--- src/rtl/ptp_tsu_sc.sv ---
// GMII RX PTP time-stamp unit: stamps SOP with RTC time, parses 1588 header, queues entries (VLAN via TSU_VLAN_EN).
// Latency: entry written one edge after RX_DV is sampled low; reads are show-ahead; full FIFO drops and counts.
module ptp_tsu_sc_fifo #(
  parameter int DW = 64,
  parameter int AW = 4
) (
  input  logic          gmii_clk,
  input  logic          rst,
  input  logic          wr_vld,
  input  logic [DW-1:0] wr_dat,
  output logic          wr_rdy,
  input  logic          rd_rdy,
  output logic          rd_vld,
  output logic [DW-1:0] rd_dat,
  output logic [AW:0]   level
);
  // Show-ahead FIFO; a write into a full FIFO is still taken when a pop happens on the same edge.
  localparam logic [AW:0] DEPTH = {1'b1, {AW{1'b0}}};

  logic [DW-1:0] mem [2**AW];
  logic [AW-1:0] wr_ptr, rd_ptr;
  logic          do_wr, do_rd;

  assign rd_vld = (level != '0);
  assign do_rd  = rd_rdy && rd_vld;
  assign wr_rdy = (level != DEPTH) || do_rd;
  assign do_wr  = wr_vld && wr_rdy;
  assign rd_dat = rd_vld ? mem[rd_ptr] : '0;

  always_ff @(posedge gmii_clk) begin
    if (rst) begin
      wr_ptr <= '0;
      rd_ptr <= '0;
      level  <= '0;
    end else begin
      if (do_wr) wr_ptr <= wr_ptr + AW'(1);
      if (do_rd) rd_ptr <= rd_ptr + AW'(1);
      if (do_wr && !do_rd)      level <= level + (AW+1)'(1);
      else if (do_rd && !do_wr) level <= level - (AW+1)'(1);
    end
  end

  always_ff @(posedge gmii_clk) begin
    if (do_wr) mem[wr_ptr] <= wr_dat;
  end
endmodule

module ptp_tsu_sc #(
  parameter int SEC_W             = 6,
  parameter int FIFO_AW           = 4,
  parameter int INGRESS_OFFSET_NS = 0
) (
  input  logic                gmii_clk,
  input  logic                rst,
  input  logic                gmii_ctrl,
  input  logic [7:0]          gmii_data,
  input  logic [SEC_W+29:0]   rtc_time_in,
  input  logic                q_rd_en,
  output logic                q_rd_valid,
  output logic [63:0]         q_rd_data,
  output logic [FIFO_AW:0]    q_level,
  output logic [15:0]         q_drop_cnt
);
  localparam int          TS_W       = SEC_W + 30;
  localparam logic [30:0] NS_PER_SEC = 31'd1_000_000_000;
  localparam logic [30:0] OFFSET_NS  = 31'(INGRESS_OFFSET_NS);

  typedef enum logic [2:0] {IDLE, PRE, HDR, SKIP, DONE} state_t;

  state_t           state, state_n;
  logic             int_ctrl, ctrl_d, armed, sop;
  logic [7:0]       int_data;
  logic [TS_W-1:0]  ts_raw, ts_corr;
  logic [30:0]      ns_sum;
  logic [29:0]      ns_wrap;
  logic [SEC_W-1:0] sec_raw, sec_inc;
  logic [5:0]       bcnt, bcnt_n, hoff;
  logic [7:0]       et_hi, et_hi_n;
  logic             vlan, vlan_n, et_ptp, et_vlan;
  logic [3:0]       msg_type, msg_type_n;
  logic [15:0]      seq_id, seq_id_n;
  logic             wr_en, wr_rdy;
  logic [63:0]      entry;

  // Input stage is left unreset so a frame still in flight through reset keeps int_ctrl high and stays disarmed.
  always_ff @(posedge gmii_clk) begin
    int_ctrl <= gmii_ctrl;
    int_data <= gmii_data;
    ctrl_d   <= int_ctrl;
  end

  always_ff @(posedge gmii_clk) begin
    if (rst)            armed <= 1'b0;
    else if (!int_ctrl) armed <= 1'b1;
  end

  assign sop = armed && int_ctrl && !ctrl_d;

  assign ns_sum  = {1'b0, ts_raw[29:0]} + OFFSET_NS;
  assign ns_wrap = 30'(ns_sum - NS_PER_SEC);
  assign sec_raw = ts_raw[TS_W-1:30];
  assign sec_inc = sec_raw + SEC_W'(1);

  always_ff @(posedge gmii_clk) begin
    if (rst) begin
      ts_raw  <= '0;
      ts_corr <= '0;
    end else begin
      if (state == IDLE && sop) ts_raw <= rtc_time_in;
      if (ns_sum >= NS_PER_SEC) ts_corr <= {sec_inc, ns_wrap};
      else                      ts_corr <= {sec_raw, ns_sum[29:0]};
    end
  end

  assign hoff   = vlan ? 6'd4 : 6'd0;
  assign et_ptp = ({et_hi, int_data} == 16'h88F7);
`ifdef TSU_VLAN_EN
  assign et_vlan = ({et_hi, int_data} == 16'h8100) && !vlan;
`else
  assign et_vlan = 1'b0;
`endif

  always_comb begin
    state_n    = state;
    bcnt_n     = bcnt;
    et_hi_n    = et_hi;
    vlan_n     = vlan;
    msg_type_n = msg_type;
    seq_id_n   = seq_id;
    wr_en      = 1'b0;
    case (state)
      IDLE: if (sop) state_n = PRE;
      PRE: begin
        if (!int_ctrl) state_n = IDLE;
        else if (int_data == 8'hD5) begin
          state_n = HDR;
          bcnt_n  = 6'd0;
          vlan_n  = 1'b0;
        end else if (int_data != 8'h55) state_n = SKIP;
      end
      HDR: begin
        if (!int_ctrl) state_n = IDLE;
        else begin
          bcnt_n = (bcnt == 6'h3F) ? bcnt : bcnt + 6'd1;
          if (bcnt == 6'd12 + hoff) et_hi_n = int_data;
          if (bcnt == 6'd13 + hoff && !et_ptp) begin
            if (et_vlan) vlan_n = 1'b1;
            else         state_n = SKIP;
          end
          if (bcnt == 6'd14 + hoff) msg_type_n = int_data[3:0];
          if (bcnt == 6'd44 + hoff) seq_id_n[15:8] = int_data;
          if (bcnt == 6'd45 + hoff) begin
            seq_id_n[7:0] = int_data;
            state_n       = DONE;
          end
        end
      end
      SKIP: if (!int_ctrl) state_n = IDLE;
      DONE: if (!int_ctrl) begin
        wr_en   = 1'b1;
        state_n = IDLE;
      end
      default: state_n = IDLE;
    endcase
  end

  always_ff @(posedge gmii_clk) begin
    if (rst) begin
      state    <= IDLE;
      bcnt     <= '0;
      et_hi    <= '0;
      vlan     <= 1'b0;
      msg_type <= '0;
      seq_id   <= '0;
    end else begin
      state    <= state_n;
      bcnt     <= bcnt_n;
      et_hi    <= et_hi_n;
      vlan     <= vlan_n;
      msg_type <= msg_type_n;
      seq_id   <= seq_id_n;
    end
  end

  always_comb begin
    entry              = '0;
    entry[63:48]       = seq_id;
    entry[47:44]       = msg_type;
    entry[TS_W-1:0]    = ts_corr;
  end

  ptp_tsu_sc_fifo #(.DW(64), .AW(FIFO_AW)) u_fifo (
    .gmii_clk (gmii_clk),
    .rst      (rst),
    .wr_vld   (wr_en),
    .wr_dat   (entry),
    .wr_rdy   (wr_rdy),
    .rd_rdy   (q_rd_en),
    .rd_vld   (q_rd_valid),
    .rd_dat   (q_rd_data),
    .level    (q_level)
  );

  always_ff @(posedge gmii_clk) begin
    if (rst) q_drop_cnt <= '0;
    else if (wr_en && !wr_rdy && q_drop_cnt != 16'hFFFF) q_drop_cnt <= q_drop_cnt + 16'd1;
  end
endmodule
--- config.mk ---
export PLATFORM = asap7
export DESIGN_NAME = ptp_tsu_sc
export DESIGN_NICKNAME = d
export VERILOG_FILES = /design/src/rtl/ptp_tsu_sc.sv
export SDC_FILE = /design/constraint.sdc
export NUM_CORES = 1
export LEC_CHECK = 0
export ABC_AREA = 1
export BUFFER_PORTS_ARGS = -buffer_cell BUFx3_ASAP7_75t_R
export CAP_MARGIN = 20
export CORE_AREA = 2 2 35.7 35.9
export CORNER = TC
export CTS_CLUSTER_DIAMETER = 5
export CTS_CLUSTER_SIZE = 8
export DETAILED_ROUTE_END_ITERATION = 10
export DIE_AREA = 0 0 37.7 37.9
export PLACE_DENSITY_LB_ADDON = 0.08
export REMOVE_ABC_BUFFERS = 1
export SYNTH_ARGS = -nofsm -noshare
export SYNTH_HDL_FRONTEND = slang
export SYNTH_SLANG_ARGS = --single-unit
export TNS_END_PERCENT = 1
--- constraint.sdc ---
# times in ps, capacitances in fF
create_clock -name gmii_clk -period 450 [get_ports gmii_clk]
set_clock_uncertainty 15 [all_clocks]
set_input_delay 22.5 -clock gmii_clk [delete_from_list [all_inputs] [get_ports gmii_clk]]
set_output_delay 22.5 -clock gmii_clk [all_outputs]
set_load 0.5 [all_outputs]
--- asap7_excerpts/config.mk ---
# From asap7/config.mk (excerpt)
# The design's config.mk overrides what is set with ?=.
export DONT_USE_CELLS          = *x1p*_ASAP7* *xp*_ASAP7*
export DONT_USE_CELLS          += SDF* ICG*
export PLACE_DENSITY ?= 0.60
export MIN_ROUTING_LAYER       ?= M2
export MIN_CLK_ROUTING_LAYER   ?= M4
export MAX_ROUTING_LAYER       ?= M7
--- asap7_excerpts/tech.lef ---
# From asap7/lef/asap7_tech_1x_201209.lef (excerpt)
LAYER M2
  TYPE ROUTING ;
  DIRECTION HORIZONTAL ;
  WIDTH 0.018 ;
  PITCH 0.045 0.036 ;
END M2
LAYER M3
  TYPE ROUTING ;
  DIRECTION VERTICAL ;
  PITCH 0.036 ;
  WIDTH 0.018 ;
END M3
LAYER M4
  TYPE ROUTING ;
  DIRECTION HORIZONTAL ;
  PITCH 0.048 ;
  WIDTH 0.024 ;
END M4
LAYER M5
  TYPE ROUTING ;
  DIRECTION VERTICAL ;
  PITCH 0.048 ;
  WIDTH 0.024 ;
END M5
LAYER M6
  TYPE ROUTING ;
  DIRECTION HORIZONTAL ;
  PITCH 0.064 ;
  WIDTH 0.032 ;
END M6
LAYER M7
  TYPE ROUTING ;
  DIRECTION VERTICAL ;
  PITCH 0.064 ;
  WIDTH 0.032 ;
  TYPE ROUTING ;
  DIRECTION VERTICAL ;
END M7
# From asap7/lef/asap7sc7p5t_28_R_1x_220121a.lef (excerpt)
SITE asap7sc7p5t
  CLASS CORE ;
  SIZE 0.054 BY 0.270 ;
END asap7sc7p5t
--- asap7_excerpts/setRC.tcl ---
# From asap7/setRC.tcl (excerpt)
# kohm/um and fF/um, for estimates until the routed wires are extracted.
set_layer_rc -layer M2 -resistance 4.62311E-02 -capacitance 1.84542E-01
set_layer_rc -layer M3 -resistance 3.63251E-02 -capacitance 1.53955E-01
set_layer_rc -layer M4 -resistance 2.03083E-02 -capacitance 1.89434E-01
set_layer_rc -layer M5 -resistance 1.93005E-02 -capacitance 1.71593E-01
set_layer_rc -layer M6 -resistance 1.18619E-02 -capacitance 1.76146E-01
set_layer_rc -layer M7 -resistance 1.25311E-02 -capacitance 1.47030E-01
set_wire_rc -signal -resistance 3.23151E-02 -capacitance 1.73323E-01
set_wire_rc -clock -resistance 5.13971E-02 -capacitance 1.44549E-01
--- asap7_excerpts/cells.lib ---
/* An excerpt, not the whole library; the values are those that the flow read. It holds, for a
   selection of cell families, the type with the most total area after synthesis of the first run.
   It also covers part of the worst setup path after layout of the first run. Delay tables are given
   for some arcs of that path. Units and nominal conditions, the same in each file, are given once.
   Everything else is left out. */
/* asap7/lib/NLDM/asap7sc7p5t_AO_RVT_TT_nldm_211120.lib.gz */
library (asap7sc7p5t_AO_RVT_TT_nldm_211120) {
  delay_model : table_lookup;
  capacitive_load_unit (1,ff);
  leakage_power_unit : "1pW";
  time_unit : "1ps";
  voltage_unit : "1V";
  input_threshold_pct_fall : 50;
  input_threshold_pct_rise : 50;
  nom_temperature : 25;
  nom_voltage : 0.7;
  output_threshold_pct_fall : 50;
  output_threshold_pct_rise : 50;
  slew_lower_threshold_pct_fall : 10;
  slew_lower_threshold_pct_rise : 10;
  slew_upper_threshold_pct_fall : 90;
  slew_upper_threshold_pct_rise : 90;
  operating_conditions (PVT_0P7V_25C) {
    process : 1;
    temperature : 25;
    voltage : 0.7;
  }
  lu_table_template (delay_template_7x7_x1) {
    variable_1 : input_net_transition;
    variable_2 : total_output_net_capacitance;
  }
  cell (AO21x1_ASAP7_75t_R) {
    area : 0.08748;
    leakage_power () {
      value : 121.333;
    }
    pin (Y) {
      direction : output;
      function : "(A1 * A2) + (B)";
      max_capacitance : 46.08;
      timing () {
        related_pin : "A2";
        timing_sense : positive_unate;
        timing_type : combinational;
        cell_fall (delay_template_7x7_x1) {
          index_1 ("5, 10, 20, 40, 80, 160, 320");
          index_2 ("0.72, 1.44, 2.88, 5.76, 11.52, 23.04, 46.08");
          values ( \
            "18.8993, 21.9158, 27.1458, 36.7926, 55.5609, 92.9036, 167.492", \
            "20.3209, 23.341, 28.467, 38.1198, 56.8965, 94.2451, 168.837", \
            "23.3386, 26.3504, 31.5679, 41.2373, 60.0472, 97.4092, 171.982", \
            "28.2761, 31.4172, 36.8163, 46.514, 65.2414, 102.576, 177.176", \
            "35.1346, 38.3814, 43.853, 53.7463, 72.7057, 110.02, 184.604", \
            "44.605, 48.0888, 53.7249, 63.6852, 82.6602, 120.276, 195.039", \
            "57.8188, 61.7924, 67.9445, 78.1838, 97.1148, 134.594, 209.28" \
          );
        }
      }
    }
    pin (A1) {
      direction : input;
      capacitance : 0.556025;
    }
    pin (A2) {
      direction : input;
      capacitance : 0.57002;
    }
    pin (B) {
      direction : input;
      capacitance : 0.570737;
    }
  }
}
/* asap7/lib/NLDM/asap7sc7p5t_INVBUF_RVT_TT_nldm_220122.lib.gz */
library (asap7sc7p5t_INVBUF_RVT_TT_nldm_211120) {
  lu_table_template (delay_template_7x7_x1) {
    variable_1 : input_net_transition;
    variable_2 : total_output_net_capacitance;
  }
  cell (BUFx12f_ASAP7_75t_R) {
    area : 0.26244;
    pin (Y) {
      direction : output;
      function : "A";
      max_capacitance : 368.64;
      timing () {
        related_pin : "A";
        timing_sense : positive_unate;
        timing_type : combinational;
        cell_fall (delay_template_7x7_x1) {
          index_1 ("5, 10, 20, 40, 80, 160, 320");
          index_2 ("5.76, 11.52, 23.04, 46.08, 92.16, 184.32, 368.64");
          values ( \
            "16.2531, 18.6136, 22.5512, 29.5339, 42.7988, 68.9533, 121.104", \
            "18.1214, 20.4883, 24.4453, 31.4325, 44.7167, 70.8636, 122.995", \
            "21.6225, 23.9807, 27.9103, 34.9016, 48.1752, 74.3416, 126.496", \
            "27.5888, 30.0249, 34.0631, 41.1239, 54.4568, 80.5981, 132.747", \
            "35.7581, 38.3931, 42.6129, 49.87, 63.2443, 89.4197, 141.538", \
            "46.9161, 49.8208, 54.4359, 61.9201, 75.4442, 101.596, 153.748", \
            "62.2664, 65.6266, 70.7808, 78.7848, 92.6449, 118.666, 170.649" \
          );
        }
      }
    }
    pin (A) {
      direction : input;
      capacitance : 2.34288;
    }
  }
}
/* asap7/lib/NLDM/asap7sc7p5t_OA_RVT_TT_nldm_211120.lib.gz */
library (asap7sc7p5t_OA_RVT_TT_nldm_211120) {
  cell (OAI21x1_ASAP7_75t_R) {
    area : 0.11664;
    leakage_power () {
      value : 140.085;
    }
    pin (Y) {
      direction : output;
      function : "(!A1 * !A2) + (!B)";
      max_capacitance : 46.08;
    }
    pin (A1) {
      direction : input;
      capacitance : 1.1124;
    }
    pin (A2) {
      direction : input;
      capacitance : 0.952497;
    }
    pin (B) {
      direction : input;
      capacitance : 1.25069;
    }
  }
}
/* asap7/lib/NLDM/asap7sc7p5t_SEQ_RVT_TT_nldm_220123.lib */
library (asap7sc7p5t_SEQ_RVT_TT_nldm_220123) {
  cell (DFFHQNx1_ASAP7_75t_R) {
    area : 0.2916;
    leakage_power () {
      value : 229.737;
    }
    pin (QN) {
      direction : output;
      function : "IQN";
      max_capacitance : 46.08;
    }
    pin (CLK) {
      direction : input;
      capacitance : 0.474736;
    }
    pin (D) {
      direction : input;
      capacitance : 0.558822;
    }
    ff (IQN,IQNN) {
      clocked_on : "CLK";
      next_state : "!D";
    }
  }
}
/* asap7/lib/NLDM/asap7sc7p5t_SIMPLE_RVT_TT_nldm_211120.lib.gz */
library (asap7sc7p5t_SIMPLE_RVT_TT_nldm_211120) {
  cell (OR3x1_ASAP7_75t_R) {
    area : 0.08748;
    leakage_power () {
      value : 98.7865;
    }
    pin (Y) {
      direction : output;
      function : "(A) + (B) + (C)";
      max_capacitance : 46.08;
    }
    pin (A) {
      direction : input;
      capacitance : 0.591509;
    }
    pin (B) {
      direction : input;
      capacitance : 0.553062;
    }
    pin (C) {
      direction : input;
      capacitance : 0.553348;
    }
  }
}
# The excerpt's cells in the synthesized netlist of the first run
synth_cell_usage:
  columns: ["lib_cell", "n", "area_um2"]
  rows:
  - ["DFFHQNx1", 1049, 305.888]
  - ["OAI21x1", 939, 109.525]
  - ["AO21x1", 1183, 103.489]
  - ["OR3x1", 916, 80.132]
  - ["BUFx12f", 6, 1.575]
  - ["types not in the excerpt (33)", 1203, 106.594]
  - ["total", 5296, 707.203]

# Cell delays on the worst setup path of the routed design of the first run
# With extracted wires. A load is pins plus wire; the timer also models wire resistance, so a delay can differ from the table's value at that load.
layout_path_start:
  path_type: "flip-flop to output port"
  launch_clock_arrival_ps: 119.8
layout_path_arcs:
  columns: ["lib_cell", "arc", "edge_in_out", "input_wire_delay_ps", "input_transition_ps", "output_load_fF", "arc_delay_ps", "t_out_ps"]
  rows:
  - ["DFFHQNx3", "CLK->QN", "rise->fall", 0.0, 9.1, 7.21, 82.3, 202.1]
  - ["BUFx12f", "A->Y", "fall->fall", 1.4, 45.3, 15.25, 30.6, 234.1]
  - ["BUFx12f", "A->Y", "fall->fall", 6.0, 25.1, 42.93, 25.6, 265.7]
  - ["AO21x1", "B->Y", "fall->fall", 41.1, 130.7, 0.69, 40.7, 347.5]
  - ["AO21x1", "B->Y", "fall->fall", 0.1, 12.2, 1.33, 25.1, 372.6]
  - ["AO21x1", "A1->Y", "fall->fall", 0.2, 14.5, 0.66, 22.4, 395.2]
  - ["AO21x1", "A2->Y", "fall->fall", 0.1, 12.4, 1.49, 24.2, 419.4]
  - ["AOI21x1", "A1->Y", "fall->rise", 0.2, 15.4, 2.26, 18.4, 438.0]
  - ["BUFx3", "A->Y", "rise->rise", 0.7, 31.5, 0.84, 22.4, 461.1]
layout_capture:
  arrival_time_ps: 461.2
  required_ps: 412.5
  setup_slack_ps: -48.7

==> results.tsv, run 1 <==
metric	value	unit
Mapped Area	707	um2
Max Cap Viol	0	
drt wl/cell	3.23	um
CTS max path bufs	3	
DPL Wire Length	9720	um
I/O pin total	134	
first-pass GRT wire length	27700	um
max frequency	2010	MHz
ANT nets after route	0	
startpoint types	flip-flop	
combinational power share	21.1	%
RSZ-0062 raised after global routing	true	
final instance area	784	um2
worst rel slew slack	19.0	%
cell mode on critical path	AO21x1	
worst-skew pair later-pin latency	121	ps
sequential element share of the synthesized area	43.3	%
largest net degree at the start of global routing	113	
share of cells above drive strength 1	17.8	%
max-slew violation count	0	
#FFs+latches synth	1049	
PortBufs	125	
Worst Tran Pin Value	259	ps
CP arrival	461	ps
crit path setup slack, layout	-48.7	ps
Ys Warns	1	
DRT iter0 DRCs	1173	
Design Power	8.81	mW
sequential share of power	33.6	%
initial core utilization	62.8	%
final wirelength	18800	um
nets@finish	5504	
Crit Path Max Fanout	48	
vias	52900	
hold crit path type	in2reg	
GP Congestion	0.562	
Netlist cell types	38	
Fin. Hold Viols	0	
wl on M2	6550	um
Cell Area, Placed	695	um2
violated checks	setup timing	
CTS root buf	BUFx8	
final worst path period share	111	%
# setup viols final	56	
routed vias/inst	9.08	
switch share	26.4	%
GR Overflow Total	0	
Reg area	306	um2
drt drc	0	
DRT Pass-1 Iters	5	
Top Metal Used	M7	
Synth async-reset ratio	0	%
internal reg-to-reg setup slack	12	ps
H-Tree Depth	4	
Placed Cells	5276	
number of diodes	0	
Static Leak	830	nW
Peak supply drop	4960	uV
Final Non-Filler Cells	5822	
CP Capture Type	primary output	
M3 WL	9390	um
fin crit period	499	ps
core area	0.00113	mm2
Die Ht	37.9	um
Setup Total Neg Slack	-1267	ps
Filler Cell Count	5472	
chip width	37.7	um
multi-input logic area	347	um2
Critical Path, Cell by Cell	BUFx12f, BUFx12f, AO21x1, AO21x1, AO21x1, AO21x1, AOI21x1, BUFx3	
CP max stage cell	DFFHQNx3	
total internal power	6.48	mW
ys flop type	DFFHQNx1	
most frequent cells in the layout	AO21x1, DFFHQNx1, OAI21x1	
clock share of power	45.3	%
Sink Count	1049	
commonest non-fill, non-tap cell in the layout	AO21x1	
M4 wire len	2460	um
WS Path Type	reg2out	
area added between synthesis and finish	10.9	%
Power Dens Cells	11200	mW/mm2
Crit path required time	413	ps
outcome	complete, but fails checks	
gate count after technology mapping	5296	
clock slew at reported path FFs	9	ps
Psw	2.33	mW
Num CTS Buffers	159	
vias in the first global route	46700	
worst hold margin	12.7	ps
die footprint	0.00143	mm2
CP max stage delay	82	ps
total track usage	15.2	%
Avg Cell Area, Syn	0.134	um2
CTS tree	built	
row count	124	
## cells by family (layout without fill, tap and decap cells)
group           count (synthesis)  after routing  synth area share, %
compound gates               2315           2315                 33.4
xor+xnor                        3              3               0.0680
fa+ha+maj                       2              2               0.0577
buf+inv                       699            907                 7.72
flops                        1049           1049                 43.3
other cells                     1              8              0.00618
simple gates                 1227           1227                 15.5
## routing by layer
layer  track usage, %  up-vias
M1                  -    19000
M2               35.8    29300
M3               31.8     4188
M4               3.58      436
M5               2.51        6
M6             0.0554        4
M7             0.0620        -
## metrics by stage
stage                     utilization (%)  setup WS (ps)
after floorplan                         -          -3693
after global placement               61.7           26.5
after detailed placement             61.7           25.7
after CTS                            69.5          -22.1
after global routing                 69.6          -47.0
final                                69.6          -48.7
## state kept, by name, summed over array words and instances (netlist names), 5 cells and up, named ones only
signal        count
bcnt              6
q_drop_cnt       16
et_hi             8
ts_corr          36
int_data          8
seq_id           16
u_fifo.mem      896
u_fifo.level      5
ts_raw           36
## worst max-delay path: cells and delay by family (launching register included)
family	cells	cell delay (ps)
DFF	1	82
buffers and inverters	3	79
AOI/OAI and AO/OA	5	131
## Yosys cell counts (3+ instances only)
cell type | instances | area, um2
AO21x1 | 1183 | 103
DFFHQNx1 | 1049 | 306
OAI21x1 | 939 | 110
OR3x1 | 916 | 80.1
BUFx2 | 494 | 36.0
INVx1 | 101 | 4.42
NAND2x1 | 99 | 8.66
AOI21x1 | 94 | 11.0
NOR2x1 | 70 | 6.12
AND2x2 | 64 | 5.60
BUFx6f | 63 | 9.19
OA211x2 | 49 | 5.72
AND3x1 | 35 | 3.06
BUFx3 | 16 | 1.40
BUFx4f | 16 | 1.87
AO221x1 | 15 | 2.19
OA21x2 | 15 | 1.53
OA22x2 | 15 | 2.19
NAND3x1 | 9 | 1.44
AND4x1 | 6 | 0.612
BUFx12f | 6 | 1.57
NOR2x2 | 6 | 0.875
NAND2x2 | 5 | 0.729
NOR3x1 | 5 | 0.802
AND5x1 | 3 | 0.350
AOI211x1 | 3 | 0.525
INVx2 | 3 | 0.175
OR2x2 | 3 | 0.262
## area by class of cell
cell class	count	share of cell area, %
tie	8	0.0446
timing repair inverter	1	0.0149
inverter	104	0.660
timing repair buffer	584	7.37
clock inverter	9	0.164
multi-input combinational	3547	44.2
sequential	1049	39.0
clock buffer	209	7.38
tap	311	1.16
## repair_timing
item / in CTS / in global routing
hold buffers: 298 / 0
resized for setup: 100 / 10
hold endpoints to repair: 131 / 0
pin swaps: 20 / 46
gates cloned: 16 / 7
setup buffers: 7 / 1
setup endpoints to repair: 56 / 56
## power by group through the flow
stage               Sequential, mW  Clock (mW)  Combinational, mW
global route                  2.96        4.10               1.93
floorplan                     3.08           0               1.18
global placement              3.01           0               1.61
detailed placement            3.01           0               1.62
finish                        2.96        3.99               1.86
CTS                           2.96        3.98               1.81
## final timing paths
| check | start | endpoint | cells past startpoint |
|---|---|---|---|
| worst min-delay path | q_rd_en | u_fifo.rd_ptr[0]$_SDFFE_PP0P_ | 9 |
| worst min register to register | ts_raw[5]$_SDFFE_PP0P_ | ts_corr[5]$_SDFF_PP0_ | 1 |
| worst max register to register | state[1]$_SDFFE_PP0P_ | u_fifo.mem[9][8]$_DFFE_PP_ | 8 |
| worst max-delay path | flip-flop | q_rd_data[34] | 8 |
Power figures use the tool's default switching activity.
==> run 2: changes to the inputs <==
- clock period: 450 -> 530 ps (I/O delays scaled with it)
==> run 2 against run 1 <==
The flow finishes with violations (slew limit, setup timing). Non-clock buffer count decreased by 67. Critical path depth unchanged. Global-route usage decreased by 0.70 points. Via count decreased by 2.6%. Utilization decreased by 1.1 points. Sequential power decreased by 15%. Power decreased by 16%. Critical endpoint is now q_rd_data[60].
==> results.tsv, run 2 (same netlist as run 1, synthesis figures left out) <==
metric	value	unit	change
Sink Count	1049		unchanged
first-pass GRT wire length	26700	um	-3.7%
worst-skew pair later-pin latency	121	ps	about the same
worst-case reg-to-reg path depth	8		unchanged
PortBufs	125		unchanged
CP bufs+invs	3		unchanged
max-slew violation count	139		+139
largest net degree at the start of global routing	225		+99%
Final Util	68.5	%	-1.1 points
hold crit path type	in2reg		
share of cells above drive strength 1	16.8	%	-1.0 points
top flop regs	u_fifo.mem (896), ts_corr (36), ts_raw (36)		
max FFs per register	896		unchanged
worst rel slew slack	-27.3	%	-46 points
drt wl/cell	3.10	um	-4.0%
Power Dens Cells	9540	mW/mm2	-15%
final worst path period share	113	%	
Peak supply drop	4530	uV	-8.6%
clock slew at reported path FFs	10	ps	about the same
Crit path required time	489	ps	+76 ps
total track usage	14.5	%	-0.70 points
row count	124		unchanged
vias	51500		-2.6%
Num CTS Buffers	159		unchanged
commonest non-fill, non-tap cell in the layout	AO21x1		
routed vias/inst	8.95		-1.5%
RSZ-0062 raised after global routing	true		
GR Overflow Total	0		unchanged
CP Capture Type	primary output		
chip width	37.7	um	unchanged
startpoint types	flip-flop		
vias in the first global route	46700		-0.032%
core area	0.00113	mm2	unchanged
CP max stage cell	DFFHQNx3		
ANT nets after route	0		unchanged
initial core utilization	62.8	%	unchanged
final instance area	772	um2	-1.6%
CTS root buf	BUFx8		
CTS tree	built		
die footprint	0.00143	mm2	unchanged
DRT Pass-1 Iters	4		-1
Crit Path Max Fanout	119		+150%
# setup viols final	24		-57%
CP arrival	557	ps	+96 ps
max frequency	1670	MHz	
Cell Area, Placed	689	um2	-0.76%
H-Tree Depth	4		unchanged
Top reg by flops	u_fifo.mem		
Filler Cell Count	5573		+1.8%
violated checks	slew limit, setup timing		
outcome	complete, but fails checks		
number of diodes	0		unchanged
CTS max path bufs	3		unchanged
cell mode on critical path	AO21x1		
M3 WL	8950	um	-4.7%
RR Startpoint	state[0]$_SDFFE_PP0P_		
area added between synthesis and finish	9.17	%	
DPL Wire Length	9280	um	-4.6%
CP Depth	8		unchanged
Fin. Hold Viols	0		unchanged
Max Cap Viol	0		unchanged
Worst Tran Pin Value	407	ps	+148 ps
wl on M2	6260	um	-4.4%
final wirelength	17900	um	-5.1%
Die Ht	37.9	um	unchanged
nets@finish	5436		-1.2%
WS Path Type	reg2out		
hold path start	rtc_time_in[1]		
crit path setup slack, layout	-68.5	ps	-19.8 ps
fin crit period	599	ps	
Setup crit end	q_rd_data[60]		
I/O pin total	134		unchanged
M4 wire len	2270	um	-7.9%
DRT iter0 DRCs	1127		-3.9%
R2R Path End	u_fifo.mem[13][19]$_DFFE_PP_		
most frequent cells in the layout	AO21x1, DFFHQNx1, OAI21x1		
internal reg-to-reg setup slack	77	ps	+65 ps
Critical Path, Cell by Cell	BUFx6f, BUFx12f, AO21x1, AO21x1, AND2x2, AO221x1, AOI21x1, BUFx3		
Top delay family on crit path	compound AO/OA/AOI/OAI gates		
drt drc	0		unchanged
Design Power	7.36	mW	-16%
CP max stage delay	74	ps	-8 ps
Static Leak	803	nW	-3.3%
GP Congestion	0.554		-1.4%
-- run 2: changes by cell type in the layout (fill, tap and decap cells not counted), sizes merged --
cell	change
BUF	-65
CKINVDC	-2
INV	+1
-- run 2: power breakdown --
| group | internal (mW) | switching [mW] |
|---|---|---|
| Sequential | 2.45 | 0.0636 |
| Clock | 2.31 | 1.11 |
| Combinational | 0.679 | 0.750 |
-- run 2: worst reg2reg max path, stage by stage (launching register included) --
cell	delay [ps]
DFFHQNx1	64
NAND2x2	16
NOR2x1	18
AND2x2	32
NAND2x2	21
OR3x1	84
BUFx6f	60
OR3x1	104
OAI21x1	10
-- run 2: worst min path at each step --
stage | to | cells after the start | slack (ps)
6_report | ts_raw[1]$_SDFFE_PP0P_ | 7 | 10
5_1_grt | ts_raw[6]$_SDFFE_PP0P_ | 7 | 5
4_1_cts | ts_raw[6]$_SDFFE_PP0P_ | 7 | 0.2
3_5_place_dp | int_data[0]$_DFF_P_ | 1 | 16
3_3_place_gp | int_data[4]$_DFF_P_ | 1 | 16
2_1_floorplan | int_ctrl$_DFF_P_ | 0 | 0.9
-- run 2: timing repair --
action,in CTS,in global routing
endpoints found under the setup margin,40,52
pin swaps,0,13
hold endpoints to repair,147,0
gates cloned,0,4
hold buffers,286,0
resized for setup,5,12
setup buffers,0,4
-- run 2: final cells by class --
cell class                      count  area [um2]  share of cell area [%]
Inverter                          104        4.83                   0.625
Tap cell                          311        9.07                    1.17
Clock buffer                      211        58.7                    7.60
Multi-Input combinational cell   3547         347                    44.9
Tie cell                            8       0.350                  0.0453
Timing Repair Buffer              517        45.4                    5.89
Sequential cell                  1049         306                    39.6
Clock inverter                      9        1.02                   0.132
-- run 2: per-stage QoR --
stage	TNS (ps)	instances	worst slack, ps	hold WS (ps)
final	-733	5756	-68.5	9.81
after global routing	-28.1	5756	-4.10	4.57
after CTS	-19.3	5748	-5.22	0.191
after detailed placement	0	5242	109	15.8
after global placement	0	5242	108	15.8
after floorplan	-903722	4708	-3617	0.894
-- run 2: per-layer routing --
layer	up-vias	GRT usage, %	part of all wire, %
M6	0	0	0
M4	376	3.38	13
M1	18800	-	-
M5	2	2.39	2.1
M2	28400	33.9	35
M3	3913	30.6	50
M7	-	0	0
==> run 3: changes to the inputs <==
- SETUP_SLACK_MARGIN: default -> 40.0
==> run 3 against run 2 <==
The flow finishes with violations (slew limit). Register-to-register slack about the same. Via count rose by 1.0%. Utilization up 0.27 points. Cell count is 0.16% higher. First-iteration DRC count increased by 4.3%. Non-clock buffer count is 9 higher.
==> results.tsv, run 3 (same netlist as run 1, synthesis figures left out) <==
metric	value	unit	change
nets@finish	5445		+0.17%
GR Overflow Total	0		unchanged
RSZ-0062 raised after global routing	true		
worst hold margin	11.3	ps	+1.53 ps
CTS root buf	BUFx8		
H-Tree Depth	4		unchanged
Max Cap Viol	0		unchanged
Sink Count	1049		unchanged
Top reg by flops	u_fifo.mem		
initial core utilization	62.8	%	unchanged
max-slew violation count	56		-60%
drt drc	0		unchanged
routed vias/inst	9.03		+0.85%
Num CTS Buffers	159		unchanged
number of diodes	0		unchanged
PortBufs	125		unchanged
Placed Cells	5242		unchanged
fin crit period	523	ps	-75.3 ps
startpoint types	flip-flop		
R2R Path End	u_fifo.mem[1][38]$_DFFE_PP_		
# setup viols final	0		-100%
CTS max path bufs	3		unchanged
final wirelength	18100	um	+1.6%
DRT iter0 DRCs	1176		+4.3%
DPL Wire Length	9280	um	unchanged
Final Non-Filler Cells	5765		+0.16%
hold crit path type	in2reg		
first-pass GRT wire length	27000	um	+1.3%
Die Ht	37.9	um	unchanged
Filler Cell Count	5552		-0.38%
worst-case reg-to-reg path depth	8		unchanged
Peak supply drop	4530	uV	-0.13%
largest net degree at the start of global routing	147		-35%
area added between synthesis and finish	9.60	%	
CTS tree	built		
I/O pin total	134		unchanged
DRT Pass-1 Iters	5		+1
CP arrival	482	ps	-75 ps
core area	0.00113	mm2	unchanged
die footprint	0.00143	mm2	unchanged
violated checks	slew limit		
Static Leak	809	nW	+0.78%
row count	124		unchanged
ANT nets after route	0		unchanged
WHS Endpoint	ts_raw[6]$_SDFFE_PP0P_		
vias	52000		+1.0%
Worst Tran Pin Value	422	ps	+14.7 ps
final worst path period share	98.7	%	-14 points
max FFs per register	896		unchanged
Power Dens Cells	9550	mW/mm2	+0.19%
internal reg-to-reg setup slack	77	ps	about the same
total track usage	14.8	%	+0.25 points
Reg area	306	um2	unchanged
Final Util	68.8	%	+0.27 points
worst rel slew slack	-31.9	%	-4.6 points
max frequency	1910	MHz	+14%
top flop regs	u_fifo.mem (896), ts_corr (36), ts_raw (36)		
GP Congestion	0.554		unchanged
worst-skew pair later-pin latency	120	ps	about the same
clock slew at reported path FFs	10	ps	about the same
vias in the first global route	46700		+0.096%
Crit path required time	489	ps	about the same
commonest non-fill, non-tap cell in the layout	AO21x1		
most frequent cells in the layout	AO21x1, DFFHQNx1, OAI21x1		
hold path start	rtc_time_in[6]		
Crit Path Max Fanout	86		-28%
drt wl/cell	3.15	um	+1.4%
WS Path Type	reg2out		
CP Capture Type	primary output		
RR Startpoint	state[0]$_SDFFE_PP0P_		
multi-input logic area	347	um2	unchanged
outcome	complete, but fails checks		
WHS Path Cells	7		unchanged
share of cells above drive strength 1	16.9	%	+0.14 points
chip width	37.7	um	unchanged
Fin. Hold Viols	0		unchanged
[run 3: cell types whose count changed in the layout (fill, tap and decap cells not counted), moves of 2 or more]
cell	previous run	this run
BUFx16f	169	172
BUFx24	4	6
BUFx6f	34	31
BUFx4f	13	16
INVx5	2	0
BUFx3	183	185
BUFx12f	2	4
[run 3: stage by stage]
step,setup WS [ps],TNS (ps),power [mW],instance area [um2]
2_1_floorplan,-3617,-903722,3.63,657
3_3_place_gp,108,0,3.90,689
3_5_place_dp,109,0,3.91,689
4_1_cts,32.7,0,7.37,774
5_1_grt,-0.414,-1.08,7.56,775
6_report,6.81,0,7.41,775
[run 3: cell type report]
class                      count  share of cell area, %
tie                            8                 0.0451
multi-input combinational   3547                   44.7
sequential                  1049                   39.5
inverter                     104                  0.683
tap                          311                   1.17
timing repair buffer         526                   6.20
clock buffer                 211                   7.57
clock inverter                 9                  0.132
[run 3: what timing repair did]
item | CTS | global route
gates cloned | 4 | 3
endpoints found under the hold margin | 147 | 0
resized for setup | 38 | 7
endpoints found under the setup margin | 56 | 56
hold buffers | 286 | 0
setup buffers | 6 | 4
pin swaps | 0 | 3
[run 3: where the power goes]
| group | leakage [nW] | internal (mW) | switching, mW |
|---|---|---|---|
| logic | 491 | 0.704 | 0.765 |
| registers | 225 | 2.45 | 0.0635 |
| clock network | 93.1 | 2.31 | 1.11 |
| total | 809 | 5.46 | 1.94 |
[run 3: worst max path at each step]
stage | startpoint | to | depth (start not counted)
2_1_floorplan | flip-flop | q_rd_data[13] | 6
3_3_place_gp | state[0]$_SDFFE_PP0P_ | u_fifo.mem[5][25]$_DFFE_PP_ | 8
3_5_place_dp | state[0]$_SDFFE_PP0P_ | u_fifo.mem[5][34]$_DFFE_PP_ | 8
4_1_cts | flip-flop | q_rd_data[55] | 8
5_1_grt | flip-flop | q_rd_data[55] | 10
6_report | flip-flop | q_rd_data[9] | 9
[run 3: critical path, stage by stage, from the launching register on]
cell	delay [ps]
DFFHQNx3	70
BUFx12f	25
BUFx3	21
BUFx10	29
AO21x1	46
AO21x1	23
AND2x2	19
AO221x1	32
AOI21x1	17
BUFx3	22
[run 3: metal layers]
metal,up-vias,wire length [um],track usage (%)
M1,18800,-,-
M2,28800,6270,34.3
M3,4013,9100,31.1
M4,383,2380,3.64
M5,4,381,2.42
M6,0,4,0
M7,-,0,0
